Note: the PDK is modified. The flow below ran on IHP SG13G2 with a modified .lib file, in which the cells' delays, pin capacitances and power were randomly rescaled. The results are therefore not those of the original IHP SG13G2. The other PDK files (.lef, .gds, wire RC) are unchanged.

### src/rtl/pcie_tx_source.sv
// pcie_tx_source
//   Per-port transmit source in front of one input port of the PCIE
//   transaction layer. Host words are buffered in two virtual-channel
//   queues (VC0, VC1). One word per cycle is arbitrated onto the link.
//   Each VC obeys the layer's pause/continue flow-control pulses.
//
// Configuration macro: PCIE_SRC_RR_EN
//   defined   : round-robin between VC0 and VC1 when both are eligible
//   undefined : strict priority, VC0 before VC1
//
// Ports
//   clk          rising-edge clock
//   reset        asynchronous, active-low reset
//   wr_en        host load strobe, one word per cycle
//   wr_data      host word: [BUS_SIZE] = VC select, [BUS_SIZE-1] = dest port,
//                remaining bits = payload
//   pause_VCx    from layer: stop issuing VCx words
//   continue_VCx from layer: resume issuing VCx words
//   data_out     word to the layer's data_pN input
//   valid_out    data_out carries a valid word this cycle
//   full_VCx     VCx queue holds MEM_LENGTH words
//   overflow     one-cycle pulse: a write was dropped because its queue was full
//   idle         both queues empty and valid_out low
module pcie_tx_source #(
  parameter int BUS_SIZE   = 5,
  parameter int ADDR_WIDTH = 2
) (
  input  logic              clk,
  input  logic              reset,
  input  logic              wr_en,
  input  logic [BUS_SIZE:0] wr_data,
  input  logic              pause_VC0,
  input  logic              continue_VC0,
  input  logic              pause_VC1,
  input  logic              continue_VC1,
  output logic [BUS_SIZE:0] data_out,
  output logic              valid_out,
  output logic              full_VC0,
  output logic              full_VC1,
  output logic              overflow,
  output logic              idle
);

  localparam int MEM_LENGTH = 1 << ADDR_WIDTH;
  localparam int CNT_W      = ADDR_WIDTH + 1;
  localparam logic [CNT_W-1:0] FULL_CNT = CNT_W'(MEM_LENGTH);

  typedef enum logic {
    FC_RUN  = 1'b0,
    FC_HALT = 1'b1
  } fc_state_e;

  logic [BUS_SIZE:0]   mem_q    [2][MEM_LENGTH];
  logic [BUS_SIZE:0]   mem_d    [2][MEM_LENGTH];
  logic [ADDR_WIDTH-1:0] wr_ptr_q [2];
  logic [ADDR_WIDTH-1:0] wr_ptr_d [2];
  logic [ADDR_WIDTH-1:0] rd_ptr_q [2];
  logic [ADDR_WIDTH-1:0] rd_ptr_d [2];
  logic [CNT_W-1:0]    count_q  [2];
  logic [CNT_W-1:0]    count_d  [2];
  fc_state_e           fc_q     [2];
  fc_state_e           fc_d     [2];

  logic [BUS_SIZE:0] data_out_q, data_out_d;
  logic              valid_out_q, valid_out_d;
  logic [1:0]        full_q, full_d;
  logic              overflow_q, overflow_d;
  logic              idle_q, idle_d;

  logic [1:0] pause_in, cont_in, elig, do_wr, do_rd;
  logic       wr_vc;

`ifdef PCIE_SRC_RR_EN
  // 1 = VC1 was granted last, so VC0 wins the next tie.
  logic last_grant_q, last_grant_d;
`endif

  always_comb begin
    pause_in = {pause_VC1, pause_VC0};
    cont_in  = {continue_VC1, continue_VC0};
    wr_vc    = wr_data[BUS_SIZE];

    // The flow-control next state feeds this edge's arbitration, so a pause
    // sampled at an edge already blocks issue at that same edge.
    for (int v = 0; v < 2; v++) begin
      fc_d[v] = pause_in[v] ? FC_HALT : (cont_in[v] ? FC_RUN : fc_q[v]);
      elig[v] = (count_q[v] != '0) && (fc_d[v] == FC_RUN);
    end

    do_rd = 2'b00;
`ifdef PCIE_SRC_RR_EN
    last_grant_d = last_grant_q;
    if (elig == 2'b11) begin
      if (last_grant_q) do_rd[0] = 1'b1;
      else              do_rd[1] = 1'b1;
    end else begin
      do_rd = elig;
    end
    if (do_rd != 2'b00) last_grant_d = do_rd[1];
`else
    if (elig[0])      do_rd[0] = 1'b1;
    else if (elig[1]) do_rd[1] = 1'b1;
`endif

    // Fullness is judged on pre-edge counts: a same-edge pop does not make
    // room for a write into a full queue.
    do_wr[0]   = wr_en && !wr_vc && (count_q[0] != FULL_CNT);
    do_wr[1]   = wr_en &&  wr_vc && (count_q[1] != FULL_CNT);
    overflow_d = wr_en && (count_q[wr_vc] == FULL_CNT);

    mem_d = mem_q;
    for (int v = 0; v < 2; v++) begin
      if (do_wr[v]) mem_d[v][wr_ptr_q[v]] = wr_data;
      wr_ptr_d[v] = wr_ptr_q[v] + ADDR_WIDTH'(do_wr[v]);
      rd_ptr_d[v] = rd_ptr_q[v] + ADDR_WIDTH'(do_rd[v]);
      count_d[v]  = count_q[v] + CNT_W'(do_wr[v]) - CNT_W'(do_rd[v]);
      full_d[v]   = (count_d[v] == FULL_CNT);
    end

    // Heads are read from pre-edge storage, so a word written this edge
    // cannot bypass straight to the output.
    valid_out_d = |do_rd;
    data_out_d  = data_out_q;
    if (do_rd[0])      data_out_d = mem_q[0][rd_ptr_q[0]];
    else if (do_rd[1]) data_out_d = mem_q[1][rd_ptr_q[1]];

    idle_d = (count_d[0] == '0) && (count_d[1] == '0) && !valid_out_d;
  end

  always_ff @(posedge clk or negedge reset) begin
    if (!reset) begin
      for (int v = 0; v < 2; v++) begin
        for (int i = 0; i < MEM_LENGTH; i++) mem_q[v][i] <= '0;
        wr_ptr_q[v] <= '0;
        rd_ptr_q[v] <= '0;
        count_q[v]  <= '0;
        fc_q[v]     <= FC_RUN;
      end
      data_out_q  <= '0;
      valid_out_q <= 1'b0;
      full_q      <= 2'b00;
      overflow_q  <= 1'b0;
      idle_q      <= 1'b1;
`ifdef PCIE_SRC_RR_EN
      last_grant_q <= 1'b1;
`endif
    end else begin
      mem_q       <= mem_d;
      wr_ptr_q    <= wr_ptr_d;
      rd_ptr_q    <= rd_ptr_d;
      count_q     <= count_d;
      fc_q        <= fc_d;
      data_out_q  <= data_out_d;
      valid_out_q <= valid_out_d;
      full_q      <= full_d;
      overflow_q  <= overflow_d;
      idle_q      <= idle_d;
`ifdef PCIE_SRC_RR_EN
      last_grant_q <= last_grant_d;
`endif
    end
  end

  assign data_out  = data_out_q;
  assign valid_out = valid_out_q;
  assign full_VC0  = full_q[0];
  assign full_VC1  = full_q[1];
  assign overflow  = overflow_q;
  assign idle      = idle_q;

endmodule
### config.mk
export PLATFORM = ihp-sg13g2
export DESIGN_NAME = pcie_tx_source
export DESIGN_NICKNAME = d
export VERILOG_FILES = /design/src/rtl/pcie_tx_source.sv
export SDC_FILE = /design/constraint.sdc
export NUM_CORES = 1
export LEC_CHECK = 0
export BUFFER_PORTS_ARGS = -buffer_cell sg13g2_buf_2
export CAP_MARGIN = 15
export CORE_AREA = 35 35 146 149
export DETAILED_ROUTE_END_ITERATION = 12
export DIE_AREA = 0 0 181 184
export LIB_FILES = /design/modified/sg13g2_stdcell_typ_1p20V_25C.lib
export PLACE_DENSITY = 0.75
export SYNTH_ARGS = -nofsm -noshare
export SYNTH_HDL_FRONTEND = slang
export SYNTH_SLANG_ARGS = --single-unit
### constraint.sdc
create_clock -name clk -period 0.8 [get_ports clk]
set_clock_uncertainty 0.15 [all_clocks]
set_input_delay 0.16 -clock clk [delete_from_list [all_inputs] [get_ports clk]]
set_output_delay 0.16 -clock clk [all_outputs]
set_load 0.1 [all_outputs]
### ihp-sg13g2_excerpts/config.mk
# From ihp-sg13g2/config.mk (excerpt)
# The design's config.mk overrides what is set with ?=.
export DONT_USE_CELLS += \
sg13g2_lgcp_1 \
sg13g2_sighold \
sg13g2_slgcp_1 \
sg13g2_dfrbp_2
export MIN_ROUTING_LAYER    ?= Metal2
export MAX_ROUTING_LAYER    ?= Metal5
### ihp-sg13g2_excerpts/tech.lef
# From ihp-sg13g2/lef/sg13g2_tech.lef (excerpt)
LAYER Metal2
  TYPE ROUTING ;
  DIRECTION VERTICAL ;
  PITCH 0.48 ;
  WIDTH 0.20 ;
END Metal2
LAYER Metal3
  TYPE ROUTING ;
  DIRECTION HORIZONTAL ;
  PITCH 0.42 ;
  WIDTH 0.20 ;
END Metal3
LAYER Metal4
  TYPE ROUTING ;
  DIRECTION VERTICAL ;
  PITCH 0.48 ;
  WIDTH 0.20 ;
END Metal4
LAYER Metal5
  TYPE ROUTING ;
  DIRECTION HORIZONTAL ;
  PITCH 0.42 ;
  WIDTH 0.20 ;
END Metal5
# From ihp-sg13g2/lef/sg13g2_stdcell.lef (excerpt)
SITE CoreSite
  CLASS CORE ;
  SIZE 0.48 BY 3.78 ;
END CoreSite
### ihp-sg13g2_excerpts/setRC.tcl
# From ihp-sg13g2/setRC.tcl (excerpt)
# Resistance in kohm and capacitance in pF, per um of wire. Final timing uses extracted values instead.
set_layer_rc -layer Metal2 -resistance 2.53519E-03 -capacitance 1.69121E-04
set_layer_rc -layer Metal3 -resistance 1.54329E-03 -capacitance 1.82832E-04
set_layer_rc -layer Metal4 -resistance 6.31424E-04 -capacitance 1.66454E-04
set_layer_rc -layer Metal5 -resistance 6.84051E-04 -capacitance 8.57431E-05
set_wire_rc -signal -resistance 2.07259E-03 -capacitance 1.73072E-04
set_wire_rc -clock -resistance 2.48603E-03 -capacitance 1.44812E-04
### ihp-sg13g2_excerpts/modified/cells.lib
/* modified .lib: these are not the original PDK's values */
/* An excerpt, not the whole library; the values are the modified ones that the flow read. It holds,
   for a selection of cell families, the type with the most total area after synthesis of run 1.
   Some cells of the worst setup path after layout of run 1 are included. Some of that path's arcs
   have their delay table, with only the index points near the path's slews and loads. Further
   tables are examples, with their first few index points only. Everything else is left out. */
/* /design/modified/sg13g2_stdcell_typ_1p20V_25C.lib (modified) */
library (sg13g2_stdcell_typ_1p20V_25C) {
  delay_model : table_lookup;
  capacitive_load_unit (1,pf);
  leakage_power_unit : "1pW";
  time_unit : "1ns";
  voltage_unit : "1V";
  input_threshold_pct_fall : 50;
  input_threshold_pct_rise : 50;
  nom_voltage : 1.2;
  output_threshold_pct_fall : 50;
  output_threshold_pct_rise : 50;
  slew_lower_threshold_pct_fall : 20;
  slew_lower_threshold_pct_rise : 20;
  slew_upper_threshold_pct_fall : 80;
  slew_upper_threshold_pct_rise : 80;
  power_lut_template (POWER_7x7ds1) {
    variable_1 : input_transition_time;
    variable_2 : total_output_net_capacitance;
  }
  lu_table_template (TIMING_DELAY_7x7ds1) {
    variable_1 : input_net_transition;
    variable_2 : total_output_net_capacitance;
  }
  power_lut_template (passive_POWER_7x1ds1) {
    variable_1 : input_transition_time;
  }
  cell (sg13g2_a21oi_1) {
    area : 9.072;
    cell_leakage_power : 171.716;
    pin (Y) {
      direction : "output";
      function : "!((A1*A2)+B1)";
      timing () {
        related_pin : "A1";
        timing_sense : negative_unate;
        timing_type : combinational;
        cell_rise (TIMING_DELAY_7x7ds1) {
          index_1 ("0.0186, 0.0966, 0.174");
          index_2 ("0.001, 0.0234, 0.039");
          values ( \
            "0.027677, 0.105435, 0.158554", \
            "0.0428622, 0.124586, 0.177955", \
            "0.0511746, 0.140687, 0.194735" \
          );
        }
      }
    }
    pin (A1) {
      direction : "input";
      capacitance : 0.0020796;
    }
    pin (A2) {
      direction : "input";
      capacitance : 0.00210415;
    }
    pin (B1) {
      direction : "input";
      capacitance : 0.00198602;
    }
  }
  cell (sg13g2_and2_1) {
    area : 9.072;
    cell_leakage_power : 185.774;
    pin (X) {
      direction : "output";
      function : "(A*B)";
      timing () {
        related_pin : "A";
        timing_sense : positive_unate;
        timing_type : combinational;
        cell_rise (TIMING_DELAY_7x7ds1) {
          index_1 ("0.0186, 0.0966, 0.174");
          index_2 ("0.001, 0.0234, 0.039");
          values ( \
            "0.0550269, 0.112118, 0.148392", \
            "0.0817444, 0.139643, 0.175854", \
            "0.0992771, 0.157862, 0.19426" \
          );
        }
      }
    }
    pin (A) {
      direction : "input";
      capacitance : 0.00246628;
    }
    pin (B) {
      direction : "input";
      capacitance : 0.00246004;
    }
  }
  cell (sg13g2_buf_1) {
    area : 7.2576;
    cell_leakage_power : 220.634;
    pin (X) {
      direction : "output";
      function : "A";
      timing () {
        related_pin : "A";
        timing_sense : positive_unate;
        timing_type : combinational;
        cell_rise (TIMING_DELAY_7x7ds1) {
          index_1 ("0.0186, 0.0966");
          index_2 ("0.001, 0.0234, 0.039");
          values ( \
            "0.0332996, 0.0772611, 0.106457", \
            "0.0555928, 0.0999828, 0.129226" \
          );
        }
      }
    }
    pin (A) {
      direction : "input";
      capacitance : 0.00167491;
    }
  }
  cell (sg13g2_buf_2) {
    area : 9.072;
    pin (X) {
      direction : "output";
      function : "A";
      timing () {
        related_pin : "A";
        timing_sense : positive_unate;
        timing_type : combinational;
        cell_rise (TIMING_DELAY_7x7ds1) {
          index_1 ("0.0186, 0.0966");
          index_2 ("0.001, 0.0468, 0.078");
          values ( \
            "0.0375658, 0.0845553, 0.113878", \
            "0.0626506, 0.110364, 0.139655" \
          );
        }
        cell_fall (TIMING_DELAY_7x7ds1) {
          index_1 ("0.0186, 0.0966");
          index_2 ("0.001, 0.0468");
          values ( \
            "0.040902, 0.0821206", \
            "0.0652102, 0.1073" \
          );
        }
      }
    }
    pin (A) {
      direction : "input";
      capacitance : 0.00193825;
    }
  }
  cell (sg13g2_dfrbpq_1) {
    area : 48.9888;
    cell_leakage_power : 704.512;
    pin (Q) {
      direction : "output";
      function : "IQ";
    }
    pin (CLK) {
      direction : "input";
      capacitance : 0.0026035;
      internal_power () {
        rise_power (passive_POWER_7x1ds1) {
          index_1 ("0.0186, 0.0966, 0.174");
          values ( \
            "0.00994212, 0.00959445, 0.00961821" \
          );
        }
      }
    }
    pin (D) {
      direction : "input";
      capacitance : 0.00133444;
    }
    pin (RESET_B) {
      direction : "input";
      capacitance : 0.00478146;
    }
    ff (IQ,IQN) {
      clear : "RESET_B'";
      clocked_on : "CLK";
      next_state : "D";
    }
  }
  cell (sg13g2_dfrbpq_2) {
    area : 50.8032;
    pin (Q) {
      direction : "output";
      function : "IQ";
      timing () {
        related_pin : "CLK";
        timing_sense : non_unate;
        timing_type : rising_edge;
        cell_fall (TIMING_DELAY_7x7ds1) {
          index_1 ("0.0186, 0.0966, 0.174");
          index_2 ("0.001, 0.0468, 0.078");
          values ( \
            "0.143445, 0.197085, 0.227236", \
            "0.175761, 0.22934, 0.259523", \
            "0.197532, 0.251106, 0.281293" \
          );
        }
      }
    }
    pin (CLK) {
      direction : "input";
      capacitance : 0.00261232;
    }
    pin (D) {
      direction : "input";
      capacitance : 0.00133788;
    }
    pin (RESET_B) {
      direction : "input";
      capacitance : 0.00482288;
    }
    ff (IQ,IQN) {
      clear : "RESET_B'";
      clocked_on : "CLK";
      next_state : "D";
    }
  }
  cell (sg13g2_inv_1) {
    area : 5.4432;
    cell_leakage_power : 174.519;
    pin (Y) {
      direction : "output";
      function : "!(A)";
      timing () {
        related_pin : "A";
        timing_sense : negative_unate;
        timing_type : combinational;
        cell_rise (TIMING_DELAY_7x7ds1) {
          index_1 ("0.0186, 0.0966, 0.174");
          index_2 ("0.001, 0.0234");
          values ( \
            "0.0129558, 0.053485", \
            "0.025095, 0.0802488", \
            "0.0311594, 0.101449" \
          );
        }
      }
    }
    pin (A) {
      direction : "input";
      capacitance : 0.00246601;
    }
  }
  cell (sg13g2_mux2_1) {
    area : 18.144;
    cell_leakage_power : 642.945;
    pin (X) {
      direction : "output";
      function : "(!S*A0)+(S*A1)";
      timing () {
        related_pin : "A0";
        timing_sense : positive_unate;
        timing_type : combinational;
        cell_rise (TIMING_DELAY_7x7ds1) {
          index_1 ("0.0186, 0.0966, 0.174");
          index_2 ("0.001, 0.0234");
          values ( \
            "0.0443246, 0.0839456", \
            "0.0642493, 0.104057", \
            "0.0778078, 0.118117" \
          );
        }
      }
      internal_power () {
        related_pin : "S";
        rise_power (POWER_7x7ds1) {
          index_1 ("0.0186, 0.0966, 0.174");
          index_2 ("0.001, 0.0234");
          values ( \
            "0.00707988, 0.00737675", \
            "0.00700864, 0.00729045", \
            "0.0069843, 0.00721089" \
          );
        }
      }
    }
    pin (A0) {
      direction : "input";
      capacitance : 0.002002;
    }
    pin (A1) {
      direction : "input";
      capacitance : 0.00207692;
    }
    pin (S) {
      direction : "input";
      capacitance : 0.00363622;
    }
  }
  cell (sg13g2_nand2_1) {
    area : 7.2576;
    cell_leakage_power : 205.551;
    pin (Y) {
      direction : "output";
      function : "!(A*B)";
    }
    pin (A) {
      direction : "input";
      capacitance : 0.00190471;
    }
    pin (B) {
      direction : "input";
      capacitance : 0.00196556;
    }
  }
  cell (sg13g2_nand2_2) {
    area : 10.8864;
    pin (Y) {
      direction : "output";
      function : "!(A*B)";
      timing () {
        related_pin : "B";
        timing_sense : negative_unate;
        timing_type : combinational;
        cell_fall (TIMING_DELAY_7x7ds1) {
          index_1 ("0.0186, 0.0966");
          index_2 ("0.001, 0.0468, 0.078");
          values ( \
            "0.0251548, 0.0998887, 0.149758", \
            "0.0430166, 0.127615, 0.178021" \
          );
        }
      }
    }
    pin (A) {
      direction : "input";
      capacitance : 0.00369047;
    }
    pin (B) {
      direction : "input";
      capacitance : 0.00377067;
    }
  }
  cell (sg13g2_nand3_1) {
    area : 9.072;
    pin (Y) {
      direction : "output";
      function : "!(A*B*C)";
      timing () {
        related_pin : "A";
        timing_sense : negative_unate;
        timing_type : combinational;
        cell_rise (TIMING_DELAY_7x7ds1) {
          index_1 ("0.0186, 0.0966");
          index_2 ("0.001, 0.0234");
          values ( \
            "0.019214, 0.0670404", \
            "0.0369707, 0.099276" \
          );
        }
      }
    }
    pin (A) {
      direction : "input";
      capacitance : 0.00190065;
    }
    pin (B) {
      direction : "input";
      capacitance : 0.00198626;
    }
    pin (C) {
      direction : "input";
      capacitance : 0.00196625;
    }
  }
  cell (sg13g2_nor2b_1) {
    area : 9.072;
    cell_leakage_power : 233.162;
    pin (Y) {
      direction : "output";
      function : "!(A+!B_N)";
      timing () {
        related_pin : "A";
        timing_sense : negative_unate;
        timing_type : combinational;
        cell_rise (TIMING_DELAY_7x7ds1) {
          index_1 ("0.0186, 0.0966, 0.174");
          index_2 ("0.001, 0.0234, 0.039");
          values ( \
            "0.0310834, 0.147917, 0.227265", \
            "0.0512636, 0.178957, 0.258406", \
            "0.0621423, 0.208386, 0.289088" \
          );
        }
      }
    }
    pin (A) {
      direction : "input";
      capacitance : 0.00233878;
    }
    pin (B_N) {
      direction : "input";
      capacitance : 0.00181274;
    }
  }
  cell (sg13g2_o21ai_1) {
    area : 9.072;
    cell_leakage_power : 257.079;
    pin (Y) {
      direction : "output";
      function : "!((A1+A2)*B1)";
      timing () {
        related_pin : "A1";
        timing_sense : negative_unate;
        timing_type : combinational;
        cell_rise (TIMING_DELAY_7x7ds1) {
          index_1 ("0.0186, 0.0966, 0.174");
          index_2 ("0.001, 0.0234");
          values ( \
            "0.0661731, 0.221391", \
            "0.0943948, 0.253472", \
            "0.112745, 0.280927" \
          );
        }
      }
    }
    pin (A1) {
      direction : "input";
      capacitance : 0.00229265;
    }
    pin (A2) {
      direction : "input";
      capacitance : 0.00227161;
    }
    pin (B1) {
      direction : "input";
      capacitance : 0.00218255;
    }
  }
  cell (sg13g2_or2_1) {
    area : 9.072;
    cell_leakage_power : 235.535;
    pin (X) {
      direction : "output";
      function : "(A+B)";
    }
    pin (A) {
      direction : "input";
      capacitance : 0.00182687;
    }
    pin (B) {
      direction : "input";
      capacitance : 0.00169987;
    }
  }
  cell (sg13g2_or3_1) {
    area : 12.7008;
    pin (X) {
      direction : "output";
      function : "(A+B+C)";
      timing () {
        related_pin : "B";
        timing_sense : positive_unate;
        timing_type : combinational;
        cell_fall (TIMING_DELAY_7x7ds1) {
          index_1 ("0.0186, 0.0966");
          index_2 ("0.001, 0.0234");
          values ( \
            "0.0832695, 0.132011", \
            "0.101577, 0.150493" \
          );
        }
      }
    }
    pin (A) {
      direction : "input";
      capacitance : 0.00191973;
    }
    pin (B) {
      direction : "input";
      capacitance : 0.00187045;
    }
    pin (C) {
      direction : "input";
      capacitance : 0.00177828;
    }
  }
  cell (sg13g2_xnor2_1) {
    area : 14.5152;
    cell_leakage_power : 463.545;
    pin (Y) {
      direction : "output";
      function : "!(A^B)";
      timing () {
        related_pin : "A";
        timing_sense : non_unate;
        timing_type : combinational;
        cell_rise (TIMING_DELAY_7x7ds1) {
          index_1 ("0.0186, 0.0966");
          index_2 ("0.001, 0.0234, 0.039");
          values ( \
            "0.0326377, 0.111849, 0.165808", \
            "0.0491627, 0.13115, 0.185327" \
          );
        }
      }
      internal_power () {
        related_pin : "B";
        rise_power (POWER_7x7ds1) {
          index_1 ("0.0186, 0.0966");
          index_2 ("0.001, 0.0234");
          values ( \
            "0.00962514, 0.00958514", \
            "0.00921714, 0.0094079" \
          );
        }
      }
    }
    pin (A) {
      direction : "input";
      capacitance : 0.00477852;
    }
    pin (B) {
      direction : "input";
      capacitance : 0.00432506;
    }
  }
}
(results with the modified .lib)
-- Use of the excerpt's cells after synthesis of run 1
- instances and area (library cell ; number ; area (µm²)):
    dfrbpq_1 ; 75 ; 3674.2
    mux2_1 ; 41 ; 743.9
    xnor2_1 ; 11 ; 159.7
    a21oi_1 ; 16 ; 145.2
    nand2_1 ; 17 ; 123.4
    nand3_1 ; 12 ; 108.9
    o21ai_1 ; 11 ; 99.8
    nor2b_1 ; 10 ; 90.7
    buf_1 ; 9 ; 65.3
    and2_1 ; 6 ; 54.4
    buf_2 ; 6 ; 54.4
    or2_1 ; 6 ; 54.4
    inv_1 ; 9 ; 49.0
    or3_1 ; 1 ; 12.7
    nand2_2 ; 1 ; 10.9
    other types (16) ; 42 ; 860.0
    total ; 273 ; 6306.9

-- Cell delays on the worst setup path of the routed design of run 1
Loads are pin plus wire capacitance. Wire resistance can move a delay away from a plain table lookup.
- path type: reg2reg
- clock arrival at the launching flip-flop: 0.1871 ns
- arcs (library cell ; pins ; edges ; input wire delay (ns) ; input slew (ns) ; output load (pF) ; arc delay (ns)):
    dfrbpq_2 ; CLK -> Q ; rise -> fall ; 0.0000 ; 0.0190 ; 0.0178 ; 0.1632
    or3_1 ; B -> X ; fall -> fall ; 0.0004 ; 0.0345 ; 0.0061 ; 0.0981
    nand3_1 ; A -> Y ; fall -> rise ; 0.0001 ; 0.0274 ; 0.0049 ; 0.0298
    buf_2 ; A -> X ; rise -> rise ; 0.0000 ; 0.0335 ; 0.0235 ; 0.0651
    buf_1 ; A -> X ; rise -> rise ; 0.0007 ; 0.0386 ; 0.0078 ; 0.0524
    nand2_2 ; B -> Y ; rise -> fall ; 0.0001 ; 0.0275 ; 0.0113 ; 0.0442
    buf_2 ; A -> X ; fall -> fall ; 0.0001 ; 0.0416 ; 0.0089 ; 0.0552
    or2_1 ; B -> X ; fall -> fall ; 0.0001 ; 0.0181 ; 0.0051 ; 0.0635
    nand3_1 ; A -> Y ; fall -> rise ; 0.0000 ; 0.0216 ; 0.0020 ; 0.0221
- arrival time: 0.7822 ns
- data required time: 0.7396 ns
- setup slack: -0.0426 ns

(results with the modified .lib)
==> run_results.csv, run 1 <==
group,metric,value,unit
pwr,net_switching_fraction_of_the_power,23.74,%
layout,num-fill-cells,534,
layout,nNetsFinal,404,
setup_path,timing.setup.critical_path_class,"reg -> reg",
pwr,p_per_area,1722,nW/um^2
clock_tree,cts_num_sinks,75,
clock_tree,clkTransAtPathRegs,0.02,ns
floorplanning,placement_rows,29,
sta,slew_headroom,93.71,%
placement,place.detailed.instances,347,
sta,worstMarginPinSlew,0.1578,ns
floorplanning,chip_width,181,um
sta,clock.fmax,1.187,GHz
setup_path,setup.worst_path.start_class,"flip-flop",
detailed_routing,routed_wl,10880,um
detailed_routing,wl_metal4,395,um
floorplanning,fp.dieArea,33300,sq um
synth,synth.lib_cells_used.distinct,31,
synth,average_cell_area_after_synthesis,23.10,sq um
grt,first_global_vias,2540,
synth,synth-main-ff-cell,"sg13g2_dfrbpq_1",
synth,synth_compound_gate_area_share,5.236,%
placement,place_ws,-0.09754,ns
synth,post_synth_instance_area,6307,sq um
sta,report.final.hold_viol_count,0,
pwr,share_seq_of_total_power,52.2,%
clock_tree,tritoncts_clock_tree,"done",
layout,layoutNonFillerInstCount,404,
hold_path,holdCritStartpoint,"wr_en",
detailed_routing,drt_iter0_markers,94,
placement,hpwl,7648,um
synth,post_synth_and_or_nand_nor_area_fraction,10.56,%
synth,synth_comb_area_leader,"multiplexers",
sta,fanout_violations,1,
pwr,share_clk_of_total_power,19.6,%
placement,place.port_buffers,23,
pwr,vdd_ir_drop_max,0.02329,V
setup_path,critical_path_arrival,0.78,ns
grt,global_route.overflow_total,0,
sta,timing_max_transition_violations_final,0,
synth,post-synth-top-area-fraction,58.26,%
clock_tree,clock_tree.htree_level_count,4,
clock_tree,cts-root-buf,"sg13g2_buf_4",
setup_path,reg2regPathDepth,8,
pwr,share_comb_of_total_power,28.2,%
placement,gp_congestion,0.5165,
detailed_routing,wl_metal2,5564,um
pwr,p_leak,626.4,nW
status,outcome,"complete, but fails checks",
synth,yosys-mux-area-fraction,19.04,%
detailed_routing,final_antenna_net_count,0,
setup_path,path_max_fanout,4,
floorplanning,tap-cell-count,0,
clock_tree,insertion_delay,0.19,ns
synth,ys.warnings.count,1,
detailed_routing,highest-signal-layer,"Metal4",
detailed_routing,wl_per_cell,26.93,um
layout,drive_above_1_share,27.97,%
floorplanning,core_area,12150,sq um
synth,post-synth-top-area-cell,"sg13g2_dfrbpq_1",
detailed_routing,route.detailed.drc,0,
setup_path,cp_data_required_time,0.74,ns
grt,grt_max_degree,17,
floorplanning,io_pins,24,
layout,area_growth,25.66,%
job,cap_violations,0,
floorplanning,die_y,184,um
setup_path,crit-reg2reg-launch,"count_q[5]",
grt,grt_pass1_wl,16850,um
detailed_routing,via_count,2430,
synth,net_count_synth,286,
sta,setup_violations_final,17,
layout,layout.core_utilization,65.20,%
synth,synthTopCellsByArea,"sg13g2_dfrbpq_1, sg13g2_mux2_1, sg13g2_mux4_1, sg13g2_xnor2_1, sg13g2_a21oi_1",
synth,synth-seq-area-share,58.26,%
sta,unrepaired_setup_endpoints_after_global_routing,"true",
floorplanning,start_util,51.89,%
sta,final_critical_path_share_of_the_clock_period,105.3,%
placement,dpl_cell_area,6849,sq um
synth,synth_xor_xnor_area_share,2.762,%
layout,antenna_cells,0,
status,violations,"max-fanout violations, negative setup slack",
hold_path,hold_path_depth,5,
hold_path,worstHoldPathType,"in -> reg",
layout,final_area,7925,sq um
grt,grt_antenna_before_repair,0,
detailed_routing,vias_per_inst,6.015,
pwr,power_switching,0.003240,W
detailed_routing,metal3RoutedLength,4921,um
clock_tree,max-clock-path-buffers,2,
synth,synth_cells,273,
pwr,internal,0.01041,W
detailed_routing,number_of_optimization_iterations_in_the_first_detailed_route_pass,4,
sta,layout_setup_ws,-0.04257,ns
clock_tree,numCtsBuffers,17,
setup_path,critPathCaptureType,"flip-flop",
synth,ys_ff_latch,75,
sta,post-route-min-period,0.8426,ns
grt,track_usage,4.451,%
setup_path,timing_startpoint_of_the_critical_path,"count_q[5]",
sequential cells by signal, indices dropped and copies added (netlist names):
register and flops:
valid_out 1, rd_ptr_q 4, fc_q 2, idle 1, overflow 1, data_out 6, wr_ptr_q 4, count_q 6
full_q 2, mem_q 48
area by class of cell:
cell class              instances  area [sq um]  share of cell area (%)
multi-input cells             171          2431                   30.68
flip-flops and latches         75          3694                   46.61
clock buffers                  32         537.1                   6.777
repair buffers                117          1212                   15.29
inverters                       9         50.80                  0.6410
metal layers:
layer / vias to the layer above / GRT usage [%]
Metal1: 1274 / -
Metal2: 1101 / 10.79
Metal3: 55 / 7.296
Metal4: 0 / 0.1187
Metal5: - / 0
path summary, 6_finish.rpt:
check | endpoint | slack, ns
worst max-delay path | full_q[1] | -0.04
worst min-delay path | wr_ptr_q[2] | 0.04
worst max register to register | full_q[1] | -0.04
worst min register to register | mem_q[41] | 0.07
max in group asynchronous | mem_q[11] | 0.08
min in group asynchronous | mem_q[16] | 0.22
cells by family after synthesis:
family | count (synthesis)
flip-flops | 75
AND/OR/NAND/NOR | 73
multiplexers | 53
AO/OA/AOI/OAI | 33
buffers and inverters | 27
XOR/XNOR | 12
synth_stat cells (2+ instances only):
master / number
sg13g2_a21oi_2: 3
sg13g2_mux4_1: 12
sg13g2_buf_2: 6
sg13g2_nand2_1: 17
sg13g2_a21oi_1: 16
sg13g2_o21ai_1: 11
sg13g2_nor2b_1: 10
sg13g2_or2_1: 6
sg13g2_a221oi_1: 2
sg13g2_and2_1: 6
sg13g2_nor2_1: 4
sg13g2_mux2_1: 41
sg13g2_nand2b_1: 5
sg13g2_nor3_1: 2
sg13g2_nand4_1: 2
sg13g2_dfrbpq_1: 75
sg13g2_buf_8: 2
sg13g2_nor2_2: 3
sg13g2_nand3_1: 12
sg13g2_inv_1: 9
sg13g2_buf_1: 9
sg13g2_xnor2_1: 11
placed cells by master (no fill, tap or decap), types with 2 or more instances in the layout:
| master | netlist | final |
|---|---|---|
| sg13g2_nor2b_1 | 10 | 7 |
| sg13g2_dfrbpq_2 | 0 | 11 |
| sg13g2_o21ai_1 | 11 | 11 |
| sg13g2_a221oi_1 | 2 | 2 |
| sg13g2_mux2_1 | 41 | 41 |
| sg13g2_a21oi_2 | 3 | 7 |
| sg13g2_nand2_1 | 17 | 11 |
| sg13g2_and2_1 | 6 | 5 |
| sg13g2_nand2b_1 | 5 | 5 |
| sg13g2_nor2_1 | 4 | 4 |
| sg13g2_buf_2 | 6 | 34 |
| sg13g2_nor3_1 | 2 | 2 |
| sg13g2_nand3_1 | 12 | 12 |
| sg13g2_inv_1 | 9 | 8 |
| sg13g2_nand2_2 | 1 | 7 |
| sg13g2_nor2_2 | 3 | 3 |
| sg13g2_mux4_1 | 12 | 12 |
| sg13g2_dfrbpq_1 | 75 | 64 |
| sg13g2_dlygate4sd3_1 | 0 | 9 |
| sg13g2_or2_1 | 6 | 4 |
| sg13g2_or2_2 | 0 | 2 |
| sg13g2_nor2b_2 | 0 | 3 |
| sg13g2_buf_4 | 0 | 16 |
| sg13g2_a21oi_1 | 16 | 12 |
| sg13g2_buf_8 | 2 | 25 |
| sg13g2_nand4_1 | 2 | 2 |
| sg13g2_buf_1 | 9 | 65 |
| sg13g2_xnor2_1 | 11 | 11 |
power groups by stage:
stage	combinational, W	sequential, W	clock, W
floorplan	0.00222	0.00739	0
global placement	0.00332	0.00706	0
detailed placement	0.00340	0.00711	0
CTS	0.00363	0.00711	0.00271
global route	0.00414	0.00725	0.00286
finish	0.00385	0.00712	0.00268
critical path, stage by stage, from the launching register on:
cell             delay, ns
sg13g2_dfrbpq_2       0.16
sg13g2_or3_1          0.10
sg13g2_nand3_1        0.03
sg13g2_buf_2          0.07
sg13g2_buf_1          0.05
sg13g2_nand2_2        0.04
sg13g2_buf_2          0.06
sg13g2_or2_1          0.06
sg13g2_nand3_1        0.02
per-stage QoR:
stage                     hold slack (ns)  power (W)  setup TNS, ns
final                             0.03830    0.01365        -0.2136
after global routing              0.03623    0.01425         -2.038
after CTS                         0.01246    0.01345       -0.06772
after detailed placement          0.07247    0.01051         -2.196
after global placement            0.07149    0.01038         -1.227
after floorplan                   0.06080   0.009607              0
what timing repair did:
| action | in CTS | in global routing |
|---|---|---|
| gates resized for setup | 21 | 35 |
| hold buffers | 9 | 0 |
| setup buffers | 6 | 11 |
| pin swaps | 8 | 22 |
| endpoints found under the setup margin | 22 | 65 |
| hold endpoints to repair | 44 | 0 |
(Power assumes the default switching activity.)
==> run 2: changes to the inputs <==
--- a/config.mk
+++ b/config.mk
@@ -7,9 +7,9 @@
 export LEC_CHECK = 0
 export BUFFER_PORTS_ARGS = -buffer_cell sg13g2_buf_2
 export CAP_MARGIN = 15
-export CORE_AREA = 35 35 146 149
+export CORE_AREA = 35 35 144 147
 export DETAILED_ROUTE_END_ITERATION = 12
-export DIE_AREA = 0 0 181 184
+export DIE_AREA = 0 0 179 182
 export LIB_FILES = /design/modified/sg13g2_stdcell_typ_1p20V_25C.lib
 export PLACE_DENSITY = 0.75
 export SYNTH_ARGS = -nofsm -noshare
==> constraint.sdc (replaced) <==
create_clock -name clk -period 1.1 [get_ports clk]
set_clock_uncertainty 0.15 [all_clocks]
set_input_delay 0.22 -clock clk [delete_from_list [all_inputs] [get_ports clk]]
set_output_delay 0.22 -clock clk [all_outputs]
set_load 0.1 [all_outputs]
(results with the modified .lib)
==> run 2 against run 1 <==
Compared with the run above: the flow finishes with violations (max-fanout violations); power fell by 32%; register-to-register slack improved by 0.20 ns; final cell count fell by 19%; sequential share of layout area rose by 6.1 points; utilization fell by 4.7 points; non-clock buffer count fell by 67; die area fell by 2.2%; global-route usage fell by 0.39 points; critical endpoint is now data_out[5]; combinational power fell by 43%; critical path depth fell by 2.
==> run_results.csv, run 2 (same netlist as run 1, synthesis figures left out) <==
group,metric,value,unit
status,outcome,"complete, but fails checks",
status,violations,"max-fanout violations",
grt,global_route.overflow_total,0,
floorplanning,fp.dieArea,32580,sq um
setup_path,path_max_fanout,8,
floorplanning,die_y,182,um
layout,drive_above_1_share,16.82,%
setup_path,worstPathCellList,"dlygate4sd3_1, buf_2, a221oi_1, buf_1, a21oi_1, o21ai_1",
layout,layout_common_cells,"sg13g2_dfrbpq_1, sg13g2_mux2_1, sg13g2_buf_1",
detailed_routing,drt_iter0_markers,121,
floorplanning,chip_width,179,um
sta,report.final.hold_viol_count,0,
sta,post-route-min-period,0.9514,ns
clock_tree,cts_num_sinks,75,
sta,final_critical_path_share_of_the_clock_period,86.49,%
sta,slew_headroom,89.19,%
setup_path,critical_path_arrival,0.87,ns
grt,grt_antenna_before_repair,0,
clock_tree,numCtsBuffers,17,
layout,regMostFlops,"mem_q",
sta,unrepaired_setup_endpoints_after_global_routing,"false",
detailed_routing,metal3RoutedLength,4768,um
pwr,p_leak,621.8,nW
clock_tree,clock_tree.htree_level_count,4,
layout,area_growth,10.59,%
detailed_routing,vias_per_inst,6.593,
detailed_routing,wl_metal2,4481,um
placement,place.port_buffers,23,
sta,clock.fmax,1.051,GHz
setup_path,crit_path_max_incr_delay,0.24,ns
layout,layoutNonFillerInstCount,327,
placement,hpwl,6817,um
floorplanning,io_pins,24,
placement,gp_congestion,0.5115,
setup_path,cp_slowest_cell,"sg13g2_dlygate4sd3_1",
layout,nNetsFinal,337,
detailed_routing,routed_wl,9312,um
detailed_routing,number_of_optimization_iterations_in_the_first_detailed_route_pass,4,
sta,totalNegativeSetupSlack,0,ns
hold_path,worstHoldPathType,"in -> reg",
grt,first_global_vias,2283,
floorplanning,tap-cell-count,0,
clock_tree,cts-root-buf,"sg13g2_buf_4",
grt,grt_max_degree,17,
clock_tree,insertion_delay,0.19,ns
grt,track_usage,4.064,%
sta,setup_violations_final,0,
detailed_routing,wl_per_cell,28.48,um
setup_path,critPathCaptureType,"flip-flop",
placement,place.detailed.instances,304,
sta,worstMarginPinSlew,0.2710,ns
sta,fanout_violations,1,
detailed_routing,final_antenna_net_count,0,
setup_path,setup.worst_path.start_class,"input pin",
job,cap_violations,0,
clock_tree,clkTransAtPathRegs,0.02,ns
pwr,vdd_ir_drop_max,0.01174,V
floorplanning,start_util,54.69,%
detailed_routing,route.detailed.drc,0,
detailed_routing,wl_metal4,57,um
layout,largest_register_ff_count,48,
detailed_routing,via_count,2156,
clock_tree,max-clock-path-buffers,2,
clock_tree,cts_resized,0,
sta,timing_max_transition_violations_final,0,
clock_tree,tritoncts_clock_tree,"done",
layout,antenna_cells,0,
floorplanning,placement_rows,28,
layout,layout.core_utilization,60.48,%
grt,grt_pass1_wl,14920,um
layout,layout_commonest_cell,"sg13g2_dfrbpq_1",
floorplanning,core_area,11530,sq um
pwr,p_per_area,1323,nW/um^2
setup_path,timing.setup.critical_path_class,"in -> reg",
setup_path,cp_data_required_time,1.02,ns
## run 2: cell count changes in the layout (fill, tap and decap cells not counted), sizes merged
cell,previous run,this run
dlygate4sd3,9,1
buf,140,71
## run 2: path summary, 6_finish.rpt
path | slack (ns) | start | depth (start not counted) | to
setup / recovery | 0.15 | pause_VC1 | 6 | data_out[5]
hold / removal | 0.02 | wr_en | 2 | overflow
setup reg to reg | 0.16 | count_q[2] | 5 | data_out[5]
hold reg to reg | 0.08 | mem_q[35] | 1 | mem_q[35]
max in group asynchronous | 0.47 | reset | 3 | mem_q[47]
min in group asynchronous | 0.14 | reset | 2 | data_out[2]
## run 2: power by group
part | switching [W] | internal, W
Combinational | 0.00101 | 0.00117
Sequential | 0.000510 | 0.00472
Clock | 0.000646 | 0.00117
## run 2: repair_timing
action	CTS	global route
endpoints found under the hold margin	0	1
hold buffers	0	1
setup buffers	0	0
endpoints found under the setup margin	0	0
## run 2: critical path, delay by kind of cell
family	cells	cell delay, ns
buffers and inverters	3	0.41
AO/OA/AOI/OAI	3	0.24
## run 2: area by class of cell
type	instances	area, sq um
sequential	75	3674
fill	562	4558
multi-input combinational	171	2371
inverter	9	48.99
timing repair buffer	50	415.5
clock buffer	22	464.5
## run 2: layer usage
layer | share of wire [%] | track usage (%) | vias up
Metal5 | 0.032 | 0 | -
Metal4 | 0.61 | 0 | 3
Metal3 | 51 | 7.463 | 21
Metal2 | 48 | 8.890 | 996
Metal1 | - | - | 1136
## run 2: per-stage QoR
step           area (sq um)  setup slack [ns]  hold slack, ns  power, W
2_1_floorplan          6307            0.2457         0.06080  0.006966
3_3_place_gp           6494            0.1334         0.07027  0.007387
3_5_place_dp           6494            0.1139         0.07101  0.007440
4_1_cts                6958            0.1553        0.002428  0.009296
5_1_grt                6975           0.07730        0.009067  0.009651
6_report               6975            0.1486         0.02272  0.009231
